===== config.mk =====
export PLATFORM = ihp-sg13g2
export DESIGN_NAME = alu19_issue_ctrl
export DESIGN_NICKNAME = d
export VERILOG_FILES = /design/src/rtl/alu19_pkg.sv /design/src/rtl/alu19_regfile.sv /design/src/rtl/alu19_issue_ctrl.sv
export SDC_FILE = /design/constraint.sdc
export NUM_CORES = 1
export LEC_CHECK = 0
export ABC_AREA = 1
export BUFFER_PORTS_ARGS = -buffer_cell sg13g2_buf_4
export CORE_ASPECT_RATIO = 0.6
export CORE_MARGIN = 24
export CORE_UTILIZATION = 51
export DETAILED_ROUTE_END_ITERATION = 6
export PLACE_DENSITY = 0.7
export SKIP_CTS_REPAIR_TIMING = 1
export SLEW_MARGIN = 20
export SYNTH_ARGS = -nofsm -noshare
export SYNTH_HDL_FRONTEND = slang
export SYNTH_HIERARCHICAL = 1
export SYNTH_SLANG_ARGS = --single-unit
export TNS_END_PERCENT = 1

===== constraint.sdc =====
create_clock -name clk -period 1.6 [get_ports clk]
set_input_delay 0.16 -clock clk [delete_from_list [all_inputs] [get_ports clk]]
set_output_delay 0.16 -clock clk [all_outputs]
set_load 0.02 [all_outputs]

===== src/rtl/alu19_pkg.sv =====
// Shared definitions for the 19-bit processor: op codes, FSM states and instruction field positions.
package alu19_pkg;

  localparam int ALU19_DATA_W = 19;
  localparam int ALU19_REG_AW = 3;
  localparam int ALU19_OP_W   = 4;

  localparam int OP_LSB  = 15;
  localparam int RD_LSB  = 12;
  localparam int RS1_LSB = 9;
  localparam int RS2_LSB = 6;
  localparam int IMM_W   = 12;

  localparam logic [3:0] OP_ADD = 4'd0;
  localparam logic [3:0] OP_SUB = 4'd1;
  localparam logic [3:0] OP_MUL = 4'd2;
  localparam logic [3:0] OP_DIV = 4'd3;
  localparam logic [3:0] OP_INC = 4'd4;
  localparam logic [3:0] OP_DEC = 4'd5;
  localparam logic [3:0] OP_AND = 4'd6;
  localparam logic [3:0] OP_OR  = 4'd7;
  localparam logic [3:0] OP_XOR = 4'd8;
  localparam logic [3:0] OP_NOT = 4'd9;
  localparam logic [3:0] OP_LDI = 4'd10;

  typedef enum logic [1:0] {
    ST_IDLE,
    ST_READ,
    ST_EXEC,
    ST_WB
  } state_t;

endpackage


===== src/rtl/alu19_regfile.sv =====
// 2**REG_AW x DATA_W register file: two read ports, one write port, one debug read port,
// synchronous clear while rst_n is low (clear wins over a same-edge write).
module alu19_regfile #(
  parameter int DATA_W = 19,
  parameter int REG_AW = 3
) (
  input  logic              clk,
  input  logic              rst_n,
  input  logic [REG_AW-1:0] ra1,
  output logic [DATA_W-1:0] rd1,
  input  logic [REG_AW-1:0] ra2,
  output logic [DATA_W-1:0] rd2,
  input  logic              we,
  input  logic [REG_AW-1:0] wa,
  input  logic [DATA_W-1:0] wd,
  input  logic [REG_AW-1:0] dbg_addr,
  output logic [DATA_W-1:0] dbg_data
);

  logic [DATA_W-1:0] rf [2**REG_AW];

  always_ff @(posedge clk) begin
    if (!rst_n) begin
      rf <= '{default: '0};
    end else if (we) begin
      rf[wa] <= wd;
    end
  end

  assign rd1      = rf[ra1];
  assign rd2      = rf[ra2];
  assign dbg_data = rf[dbg_addr];

endmodule


===== src/rtl/alu19_issue_ctrl.sv =====
// Decode/issue controller for the 19-bit ALU: IDLE -> READ -> EXEC -> WB, one instruction per 4 cycles.
// Optional `ALU19_DIV0_TRAP_EN: DIV by zero suppresses writeback and raises err.
module alu19_issue_ctrl
  import alu19_pkg::*;
#(
  parameter int DATA_W = ALU19_DATA_W,
  parameter int REG_AW = ALU19_REG_AW,
  parameter int OP_W   = ALU19_OP_W
) (
  input  logic              clk,
  input  logic              rst_n,
  input  logic              instr_valid,
  output logic              instr_ready,
  input  logic [DATA_W-1:0] instr,
  output logic [DATA_W-1:0] alu_a,
  output logic [DATA_W-1:0] alu_b,
  output logic [OP_W-1:0]   alu_op,
  input  logic [DATA_W-1:0] alu_result,
  input  logic              alu_zero,
  output logic              done,
  output logic              err,
  output logic              zero_flag,
  input  logic [REG_AW-1:0] dbg_addr,
  output logic [DATA_W-1:0] dbg_data
);

  state_t            state;
  logic [DATA_W-1:0] instr_q;
  logic [DATA_W-1:0] result_q;
  logic              trap_q;

  logic [OP_W-1:0]   op;
  logic [REG_AW-1:0] rd_a, rs1_a, rs2_a;
  logic [DATA_W-1:0] rs1_d, rs2_d, wb_val;
  logic              illegal, is_ldi, we;
  logic              unused_alu_zero;

  assign unused_alu_zero = alu_zero;

  always_comb begin
    op      = instr_q[OP_LSB +: OP_W];
    rd_a    = instr_q[RD_LSB +: REG_AW];
    rs1_a   = instr_q[RS1_LSB +: REG_AW];
    rs2_a   = instr_q[RS2_LSB +: REG_AW];
    illegal = (op > OP_LDI);
    is_ldi  = (op == OP_LDI);
    wb_val  = is_ldi ? DATA_W'(instr_q[IMM_W-1:0]) : result_q;
    we      = (state == ST_WB) && !illegal && !trap_q;
  end

  assign instr_ready = (state == ST_IDLE);

  alu19_regfile #(
    .DATA_W(DATA_W),
    .REG_AW(REG_AW)
  ) u_rf (
    .clk      (clk),
    .rst_n    (rst_n),
    .ra1      (rs1_a),
    .rd1      (rs1_d),
    .ra2      (rs2_a),
    .rd2      (rs2_d),
    .we       (we),
    .wa       (rd_a),
    .wd       (wb_val),
    .dbg_addr (dbg_addr),
    .dbg_data (dbg_data)
  );

  always_ff @(posedge clk) begin
    if (!rst_n) begin
      state     <= ST_IDLE;
      instr_q   <= '0;
      result_q  <= '0;
      trap_q    <= 1'b0;
      alu_a     <= '0;
      alu_b     <= '0;
      alu_op    <= '0;
      done      <= 1'b0;
      err       <= 1'b0;
      zero_flag <= 1'b0;
    end else begin
      done <= 1'b0;
      err  <= 1'b0;
      case (state)
        ST_IDLE: begin
          if (instr_valid) begin
            instr_q <= instr;
            state   <= ST_READ;
          end
        end
        ST_READ: begin
          alu_a  <= rs1_d;
          alu_b  <= rs2_d;
          alu_op <= op;
          state  <= ST_EXEC;
        end
        ST_EXEC: begin
          result_q <= alu_result;
`ifdef ALU19_DIV0_TRAP_EN
          trap_q   <= (op == OP_DIV) && (alu_b == '0);
`else
          trap_q   <= 1'b0;
`endif
          state    <= ST_WB;
        end
        ST_WB: begin
          // done/err land on the same edge as the register write, so they appear 3 cycles after accept
          done <= 1'b1;
          err  <= illegal || trap_q;
          if (!illegal && !trap_q) begin
            zero_flag <= (wb_val == '0);
          end
          state <= ST_IDLE;
        end
        default: state <= ST_IDLE;
      endcase
    end
  end

endmodule

==> results of run 1 <==
## worst min-delay path: stages
cell and delay (ns):
buf_4 0.06, inv_1 0.03, a21oi_1 0.04
## worst paths after layout
kind / end / cells after the start / start
min: result_q[6]$_SDFFE_PN0P_ / 3 / alu_result[6]
max reg2reg: u_rf/rf[148]$_SDFFE_PN0P_ / 8 / state[0]$_SDFFE_PN0P_
min reg2reg: instr_q[2]$_SDFFE_PN0P_ / 2 / instr_q[2]$_SDFFE_PN0P_
max: u_rf/rf[148]$_SDFFE_PN0P_ / 8 / state[0]$_SDFFE_PN0P_
## cell usage in the layout (no fill, tap or decap), types with 84 or more instances in the layout
master,count
a21oi_1,123
buf_1,215
buf_4,115
dfrbpq_1,237
inv_1,248
nand2_1,778
nand3_1,181
nor2_1,256
nor2b_1,84
o21ai_1,237
tiehi,237
## cells by family after synthesis
group | synth area share
AND/OR/NAND/NOR | 0.355
flip-flops | 0.402
buffers and inverters | 0.130
other | 0.000503
AO/OA/AOI/OAI | 0.113
## through the flow
step	cell area, um2	utilization
after global routing	34000	0.611
after global placement	32100	0.577
after detailed placement	32100	0.577
after floorplan	30600	-
after CTS	34000	0.611
final	34000	0.611
## state kept, by name, indices dropped and copies added, names as in the netlist
name and flops:
instr_q 19, result_q 19, done 1, zero_flag 1, alu_op 4, err 1, alu_b 19, u_rf/rf 152
state 2, alu_a 19
## report_power, final
group          internal (uW)  switching (uW)
clock network           3770            1900
registers               8300             101
logic                    754            1430
## cells in the mapped netlist
| library cell | instances |
|---|---|
| nand2_1 | 778 |
| and2_1 | 1 |
| nor2_2 | 7 |
| inv_2 | 3 |
| nor2b_1 | 84 |
| buf_1 | 63 |
| o21ai_1 | 237 |
| nor3_1 | 3 |
| a21oi_1 | 123 |
| inv_4 | 8 |
| inv_1 | 248 |
| buf_16 | 2 |
| nand2_2 | 14 |
| buf_2 | 43 |
| nand2b_1 | 5 |
| nor3_2 | 1 |
| nand3_1 | 181 |
| buf_4 | 25 |
| buf_8 | 42 |
| tiehi | 2 |
| dfrbpq_1 | 237 |
| nor2_1 | 257 |
## cell type report
type	count	area [um2]
Fill cell	3145	21700
Multi-Input combinational cell	1691	13500
Timing Repair Buffer	387	3850
Clock buffer	42	1880
Inverter	259	1460
Sequential cell	237	11600
Tie cell	237	1720
## layer usage
metal,part of all wire,global-route usage,vias to the layer above,wire [um]
Metal4,0.036,0.00220,26,2810
Metal5,0.0053,0.000617,-,411
Metal2,0.45,0.259,7368,34900
Metal3,0.51,0.223,521,38900
Metal1,-,-,8224,-
==> metrics.md, run 1 <==
| Metric | Value |
|---|---|
| CP max stage delay | 0.24 ns |
| Main area contributors after synthesis | dfrbpq_1, nand2_1, o21ai_1 |
| Pleak | about 1.5 uW |
| Post-synth cell types | 22 |
| Clock Sink Count | ~240 |
| Fin crit period | 1.49 ns |
| Tap Count | 0 |
| Outcome | finished, final reports clean |
| Root Buffer | buf_16 |
| Crit path required time | ~1.7 ns |
| Total Power | approximately 16000 uW |
| Top achievable clock speed | 669 MHz |
| CP Data Arrival Time | 1.63 ns |
| Crit end category | flop |
| Final Setup Violations | 0 |
| GRT overflow | 0 |
| Final hold vios | 0 |
| TritonCTS buffer count | 39 |
| IO buf count | between 100 and 150 |
| Initial detailed-routing violation count | between 1000 and 1500 |
| DRC viols | 0 |
| Setup WS pre-CTS | between 0.04 and 0.05 ns |
| Maxcap violations | 0 |
| P per Cell Area | ~480 nW/um2 |
| Detail Placement HPWL | between 60000 and 70000 um |
| # rows | between 40 and 50 |
| Clock skew | 0.00990 ns |
| Initial antenna violation count | 0 |
| Final Non-Filler Cells | between 2000 and 3000 |
| RSZ-0062 raised after global routing | false |
| Initial Util | 0.518 |
| Via/cell ratio | about 5.7 |
| Max VDD drop | 11.2 mV |
| Yosys warnings | 4 |
| First-pass GRT wire length | ~120000 um |
| Core Region | 55700 um2 |
| Max-fanout violation count | 0 |
| Synthesized area | a little under 30000 um2 |
| Synthesis-stage register bit count | roughly 240 |
| H-tree depth | 3 |
| Drt total wl | 77000 um |
| Fin nets | between 2000 and 3000 |
| Avg Synthesized Cell Area | approximately 12 um2 |
| Critical path's most frequent cell | nor2_2 |
| Hold Slack | about 0.06 ns |
| CP bufs+invs | 2 |
| Ratio of cells with drive above 1 in the final layout | 0.0869 |
| Top-area cell type share of the netlist area | 0.402 |
| CTS tree | done |
| Pre-antenna DRT Iters | 5 |
| Pin count of the biggest net entering global routing | 9 |
| Sequential element share of the synthesized area | 0.402 |
| Max transition margin | 0.868 |
| CP Launch Type | flop |
| Max-slew violations | 0 |
| Wire per inst | ~27 um |
| Ant. Diodes | 0 |
| Die area | about 83000 um2 |
| Period utilization | 0.934 |
| Fin Setup TNS | 0 ns |
| Setup Crit Path Kind | flop to flop |
| Clock Tree Buf Depth | 3 |
| Worst Slack Setup Final | between 0.1 and 0.15 ns |
| Worst-path maximum fanout | 8 |
| Die H | 232 um |
| Area growth from synthesis to layout | 17.8% |
| CP top delay family | simple AND/OR/NAND/NOR gates |
| # IOs | 110 |
| R2R Setup Slk | around 0.11 ns |
| DR vias | roughly 16000 |
| HP Class | input port to flop |
| Vias in the first global route | approximately 16000 |
| Worst path cell trace | nand2_1, nor2_2, inv_4, nor2_2, nand2_2, buf_1, o21ai_1, a21oi_1 |
| Slowest CP cell | nand2_2 |
| Syn Inst Count | 2364 |
| Worst slew pin tran | 0.330 ns |
| Clock Pin Slew Worst Setup and Hold Paths | 0.02 ns |
| Overall global routing resource usage | 0.121 |
| Placed cells | 2811 |
| Worst-Skew Late Latency | between 0.2 and 0.3 ns |
| Leading area contributor after synthesis | dfrbpq_1 |
| Chip Width | 355 um |
| Post-DRT Antenna Nets | 0 |
| Gp weighted congestion | 0.507 |
Note: power is estimated with default switching activity, not from simulation.
==> inputs of run 2 (changes only) <==
GPL_ROUTABILITY_DRIVEN = 0   (was unset)
RECOVER_POWER = 100   (was unset)
==> metrics.md, run 2 (synthesis gave the netlist of run 1 again) <==
| Metric | Value |
|---|---|
| TritonCTS buffer count | 39 (unchanged) |
| Post-DP Area | 32100 um2 (unchanged) |
| Final Setup Violations | 0 (unchanged) |
| Worst slew pin tran | 0.342 ns (was 0.330 ns) |
| Initial Util | 0.518 (unchanged) |
| Root Buffer | buf_16 (unchanged) |
| CTS tree | done (unchanged) |
| Max VDD drop | 11.2 mV (about the same) |
| CP Data Arrival Time | 1.34 ns (was 1.63 ns) |
| Ratio of cells with drive above 1 in the final layout | 0.0550 (was 0.0869) |
| RSZ-0062 raised after global routing | false (unchanged) |
| Max transition margin | 0.864 (was 0.868) |
| Pleak | 1.53 uW (was 1.52 uW) |
| Initial antenna violation count | 0 (unchanged) |
| DRC viols | 0 (unchanged) |
| Final hold vios | 0 (unchanged) |
| First-pass GRT wire length | 115000 um (unchanged) |
| Hold Slack | 0.0613 ns (was 0.0616 ns) |
| Slowest CP cell | inv_1 (was nand2_2) |
| Crit end category | primary output (was flop) |
| Overall global routing resource usage | 0.121 (unchanged) |
| Area growth from synthesis to layout | 15.8% (was 17.8%) |
| H-tree depth | 3 (unchanged) |
| Period utilization | 0.937 (was 0.934) |
| Setup Crit Path Kind | input port to primary output (was flop to flop) |
| Via/cell ratio | 5.66 (about the same) |
| Max-slew violations | 0 (unchanged) |
| Maxcap violations | 0 (unchanged) |
| P per Cell Area | 483 nW/um2 (was 478 nW/um2) |
| Worst-Skew Late Latency | 0.27 ns (about the same) |
| Critical path's most frequent cell | nand2_1 (was nor2_2) |
| Max-fanout violation count | 0 (unchanged) |
| Clock skew | 0.0105 ns (was 0.00990 ns) |
| Detail Placement HPWL | 62100 um (unchanged) |
| DR vias | 16200 (was 16100) |
| Most frequent cells in the layout | nand2_1, buf_1, nor2_1 (was nand2_1, nor2_1, inv_1) |
| GRT overflow | 0 (unchanged) |
| CP bufs+invs | 5 (was 2) |
| Initial detailed-routing violation count | 1175 (was 1192) |
| Worst-path maximum fanout | 8 (unchanged) |
| Final design area excluding fillers | 33500 um2 (was 34000 um2) |
| Worst path cell trace | buf_4, inv_1, buf_1, buf_1, nand2_1, nand3_1, nand2_1, nand2_1, nand2_1, buf_1 (was nand2_1, nor2_2, inv_4, nor2_2, nand2_2, buf_1, o21ai_1, a21oi_1) |
| Pin count of the biggest net entering global routing | 9 (unchanged) |
| Fin nets | 2897 (unchanged) |
| Clock Pin Slew Worst Setup and Hold Paths | 0.02 ns (about the same) |
| # rows | 48 (unchanged) |
| Vias in the first global route | 16100 (unchanged) |
| Clock Sink Count | 237 (unchanged) |
| Ant. Diodes | 0 (unchanged) |
| Fin Setup TNS | 0 ns (unchanged) |
| Fin crit period | 1.50 ns (was 1.49 ns) |
| Core Region | 55700 um2 (unchanged) |
| Final Non-Filler Cells | 2853 (unchanged) |
| CP Launch Type | input port (was flop) |
| Wire per inst | 27.1 um (was 27.0 um) |
| Chip Width | 355 um (unchanged) |
| Outcome | finished, final reports clean (unchanged) |
| Clock Tree Buf Depth | 3 (unchanged) |
| Total Power | 16200 uW (was 16300 uW) |
| Pre-antenna DRT Iters | 5 (unchanged) |
| Drt total wl | 77200 um (was 77000 um) |
| Most common cell after layout, fill and taps aside | nand2_1 (unchanged) |
| Tap Count | 0 (unchanged) |
| HP Class | input port to flop (unchanged) |
| Placed cells | 2811 (unchanged) |
| Die H | 232 um (unchanged) |
| Crit path required time | 1.44 ns (was 1.74 ns) |
| Die area | 82500 um2 (unchanged) |
| Post-DRT Antenna Nets | 0 (unchanged) |
| Max FFs per register | 152 (unchanged) |
| Top achievable clock speed | 667 MHz (was 669 MHz) |
| Largest Register | u_rf/rf (unchanged) |
| CP top delay family | buffers and inverters (was simple AND/OR/NAND/NOR gates) |
| # IOs | 110 (unchanged) |
| CP max stage delay | 0.24 ns (about the same) |
| IO buf count | 108 (unchanged) |
## run 2: power by group
group          total (uW)  switching [uW]  internal (uW)
sequential           8400            96.4           8300
combinational        2100            1430            667
clock                5670            1900           3770
total               16200            3420          12700
## run 2: cell type report
class / count / area (um2)
clock buffer: 42 / 1880
inverter: 259 / 1450
sequential: 237 / 11600
tie: 237 / 1720
timing repair buffer: 387 / 3300
multi-input combinational: 1691 / 13500
fill: 3219 / 22300
## run 2: routing by layer
| layer | up-vias | part of all wire | GRT usage | routed length [um] |
|---|---|---|---|---|
| Metal2 | 7381 | 0.45 | 0.259 | 34900 |
| Metal4 | 26 | 0.039 | 0.00220 | 2970 |
| Metal3 | 526 | 0.51 | 0.223 | 39000 |
| Metal5 | - | 0.0044 | 0.000617 | 336 |
| Metal1 | 8225 | - | - | - |
## run 2: worst reg2reg max path: stages, from the launching register on
cell	delay, ns
dfrbpq_1	0.21
nand2_1	0.14
nor2_2	0.17
inv_4	0.05
nor2_2	0.11
nand2_2	0.24
buf_1	0.24
buf_1	0.13
a21oi_1	0.07
## run 2: final timing paths
path / start / endpoint / slack (ns) / depth (start not counted)
worst max-delay path: dbg_addr[2] / dbg_data[7] / 0.10 / 10
worst min-delay path: alu_result[6] / result_q[6]$_SDFFE_PN0P_ / 0.06 / 3
worst max register to register: state[0]$_SDFFE_PN0P_ / u_rf/rf[145]$_SDFFE_PN0P_ / 0.11 / 8
worst min register to register: instr_q[2]$_SDFFE_PN0P_ / instr_q[2]$_SDFFE_PN0P_ / 0.29 / 2
## run 2: stage by stage
step	worst slack, ns	util
finish	0.101	0.600
global route	0.0105	0.600
CTS	0.0163	0.611
detailed placement	0.0431	0.577
global placement	0.112	0.577
floorplan	0.382	-
==> inputs of run 3 (changes only) <==
MAX_ROUTING_LAYER = Metal4   (was unset)
SLEW_MARGIN = unset   (was 20)
==> metrics.md, run 3 (synthesis gave the netlist of run 1 again) <==
| Metric | Value |
|---|---|
| CTS tree | done (unchanged) |
| Metal4 routed WL | 3160 um (was 2970 um) |
| DRC viols | 0 (unchanged) |
| Largest Register | u_rf/rf (unchanged) |
| Most frequent cells in the layout | nand2_1, buf_1, nor2_1 (unchanged) |
| Initial Util | 0.518 (unchanged) |
| Clock Tree Buf Depth | 3 (unchanged) |
| Tap Count | 0 (unchanged) |
| First-pass GRT wire length | 115000 um (about the same) |
| Logic pwr share | 0.130 (about the same) |
| WL Metal2 | 34800 um (was 34900 um) |
| Reg2reg path depth | 8 (unchanged) |
| Hold depth | 3 (unchanged) |
| CP max stage delay | 0.24 ns (about the same) |
| Initial antenna violation count | 0 (unchanged) |
| Slowest CP cell | buf_2 (was inv_1) |
| TritonCTS buffer count | 39 (unchanged) |
| Hold path startpoint | alu_result[6] (unchanged) |
| Post-DRT Antenna Nets | 0 (unchanged) |
| Drt total wl | 77200 um (about the same) |
| Wire per inst | 27.1 um (about the same) |
| HP Class | input port to flop (unchanged) |
| Vias in the first global route | 16300 (was 16100) |
| CP Data Arrival Time | 1.63 ns (was 1.34 ns) |
| R2R Setup Slk | 0.11 ns (about the same) |
| Final hold vios | 0 (unchanged) |
| Worst slew pin tran | 0.369 ns (was 0.342 ns) |
| H-tree depth | 3 (unchanged) |
| Overall global routing resource usage | 0.166 (was 0.121) |
| FF-to-FF Start | state[0]$_SDFFE_PN0P_ (unchanged) |
| Pre-antenna DRT Iters | 5 (unchanged) |
| Final Setup Violations | 0 (unchanged) |
| # rows | 48 (unchanged) |
| Fin crit period | 1.49 ns (was 1.50 ns) |
| CP Launch Type | flop (was input port) |
| Ant. Diodes | 0 (unchanged) |
| Worst-path maximum fanout | 8 (unchanged) |
| Fin nets | 2897 (unchanged) |
| R2R Path End | u_rf/rf[34]$_SDFFE_PN0P_ (was u_rf/rf[145]$_SDFFE_PN0P_) |
| Area growth from synthesis to layout | 15.9% (was 15.8%) |
| Max transition margin | 0.853 (was 0.864) |
| CP bufs+invs | 3 (was 5) |
| Pleak | 1.53 uW (about the same) |
| Core Region | 55700 um2 (unchanged) |
| Die area | 82500 um2 (unchanged) |
| Die H | 232 um (unchanged) |
| Ratio of cells with drive above 1 in the final layout | 0.0554 (was 0.0550) |
| Most common cell after layout, fill and taps aside | nand2_1 (unchanged) |
| Max-slew violations | 0 (unchanged) |
| Power share of the clock group | 0.351 (about the same) |
| Via/cell ratio | 5.64 (was 5.66) |
| GRT overflow | 0 (unchanged) |
| Internal power | 12700 uW (about the same) |
| Worst-Skew Late Latency | 0.27 ns (about the same) |
| Clock skew | 0.00896 ns (was 0.0105 ns) |
| Period utilization | 0.934 (was 0.937) |
| P per Cell Area | 483 nW/um2 (about the same) |
| Setup Crit Path Kind | flop to flop (was input port to primary output) |
| Maxcap violations | 0 (unchanged) |
| Switching share of power | 0.212 (about the same) |
| FILL cells | 3218 (was 3219) |
| RSZ-0062 raised after global routing | false (unchanged) |
| Sequential fraction of design power | 0.519 (about the same) |
| Worst path cell trace | nand2_1, nor2_2, inv_4, nor3_1, buf_2, buf_1, o21ai_1, nor2b_1 (was buf_4, inv_1, buf_1, buf_1, nand2_1, nand3_1, nand2_1, nand2_1, nand2_1, buf_1) |
| Initial detailed-routing violation count | 1161 (was 1175) |
| Crit end category | flop (was primary output) |
| Top achievable clock speed | 669 MHz (was 667 MHz) |
| IO buf count | 108 (unchanged) |
| # IOs | 110 (unchanged) |
| Crit path required time | 1.74 ns (was 1.44 ns) |
| Clock Sink Count | 237 (unchanged) |
| DR vias | 16100 (was 16200) |
| Root Buffer | buf_16 (unchanged) |
| Hold Path End | result_q[6]$_SDFFE_PN0P_ (unchanged) |
| Max FFs per register | 152 (unchanged) |
| Max-fanout violation count | 0 (unchanged) |
| Clock Pin Slew Worst Setup and Hold Paths | 0.02 ns (about the same) |
| Fin Setup TNS | 0 ns (unchanged) |
| Switch Pwr | 3430 uW (was 3420 uW) |
| Outcome | finished, final reports clean (unchanged) |
| Max VDD drop | 11.1 mV (was 11.2 mV) |
| Detail Placement HPWL | 62100 um (unchanged) |
| Pin count of the biggest net entering global routing | 9 (unchanged) |
| Chip Width | 355 um (unchanged) |
| Util after Layout | 0.600 (about the same) |
| Metal3 routed WL | 39300 um (was 39000 um) |
| CP top delay family | simple AND/OR/NAND/NOR gates (was buffers and inverters) |
## run 3: power groups by stage
stage | Clock [uW] | Sequential [uW] | Combinational [uW]
finish | 5680 | 8390 | 2100
global route | 5940 | 8410 | 2310
CTS | 5700 | 8400 | 2140
detailed placement | 0 | 8460 | 2130
global placement | 0 | 8460 | 2070
floorplan | 0 | 8470 | 1370
## run 3: worst register-to-register path, stage by stage (launching register included)
cell	delay, ns
dfrbpq_1	0.21
nand2_1	0.14
nor2_2	0.17
inv_4	0.05
nor3_1	0.14
buf_2	0.24
buf_1	0.24
o21ai_1	0.11
nor2b_1	0.07
## run 3: cell type report
| type | count | area, um2 | share of cell area |
|---|---|---|---|
| clock buffer | 42 | 1880 | 0.0563 |
| sequential | 237 | 11600 | 0.347 |
| multi-input combinational | 1691 | 13500 | 0.403 |
| timing repair buffer | 387 | 3310 | 0.0988 |
| inverter | 259 | 1450 | 0.0434 |
| tie | 237 | 1720 | 0.0514 |
## run 3: metal layers
layer / track usage / up-vias / part of all wire
Metal2: 0.256 / 7367 / 0.45
Metal3: 0.224 / 505 / 0.51
Metal1: - / 8222 / -
Metal5: - / - / 0
Metal4: 0.00353 / 0 / 0.041
## run 3: through the flow
stage / cells / worst slack, ns / total power, uW / hold WS, ns / cell area (um2)
floorplan: 2599 / 0.382 / 9840 / 0.260 / 30600
global placement: 2811 / 0.112 / 10500 / 0.281 / 32100
detailed placement: 2811 / 0.0431 / 10600 / 0.291 / 32100
CTS: 2853 / 0.0163 / 16200 / 0.00377 / 34000
global route: 2853 / 0.00885 / 16700 / 0.0186 / 33500
finish: 2853 / 0.105 / 16200 / 0.0607 / 33500
## run 3: worst max-delay path by stage
stage,start,end,slack [ns],cells after the start
floorplan,instr_q[17]$_SDFFE_PN0P_,u_rf/rf[106]$_SDFFE_PN0P_,0.38,10
global placement,instr_q[15]$_SDFFE_PN0P_,u_rf/rf[146]$_SDFFE_PN0P_,0.11,9
detailed placement,instr_q[17]$_SDFFE_PN0P_,u_rf/rf[146]$_SDFFE_PN0P_,0.04,9
CTS,instr_q[17]$_SDFFE_PN0P_,u_rf/rf[145]$_SDFFE_PN0P_,0.02,9
global route,state[0]$_SDFFE_PN0P_,u_rf/rf[12]$_SDFFE_PN0P_,0.009,8
finish,state[0]$_SDFFE_PN0P_,u_rf/rf[34]$_SDFFE_PN0P_,0.11,8
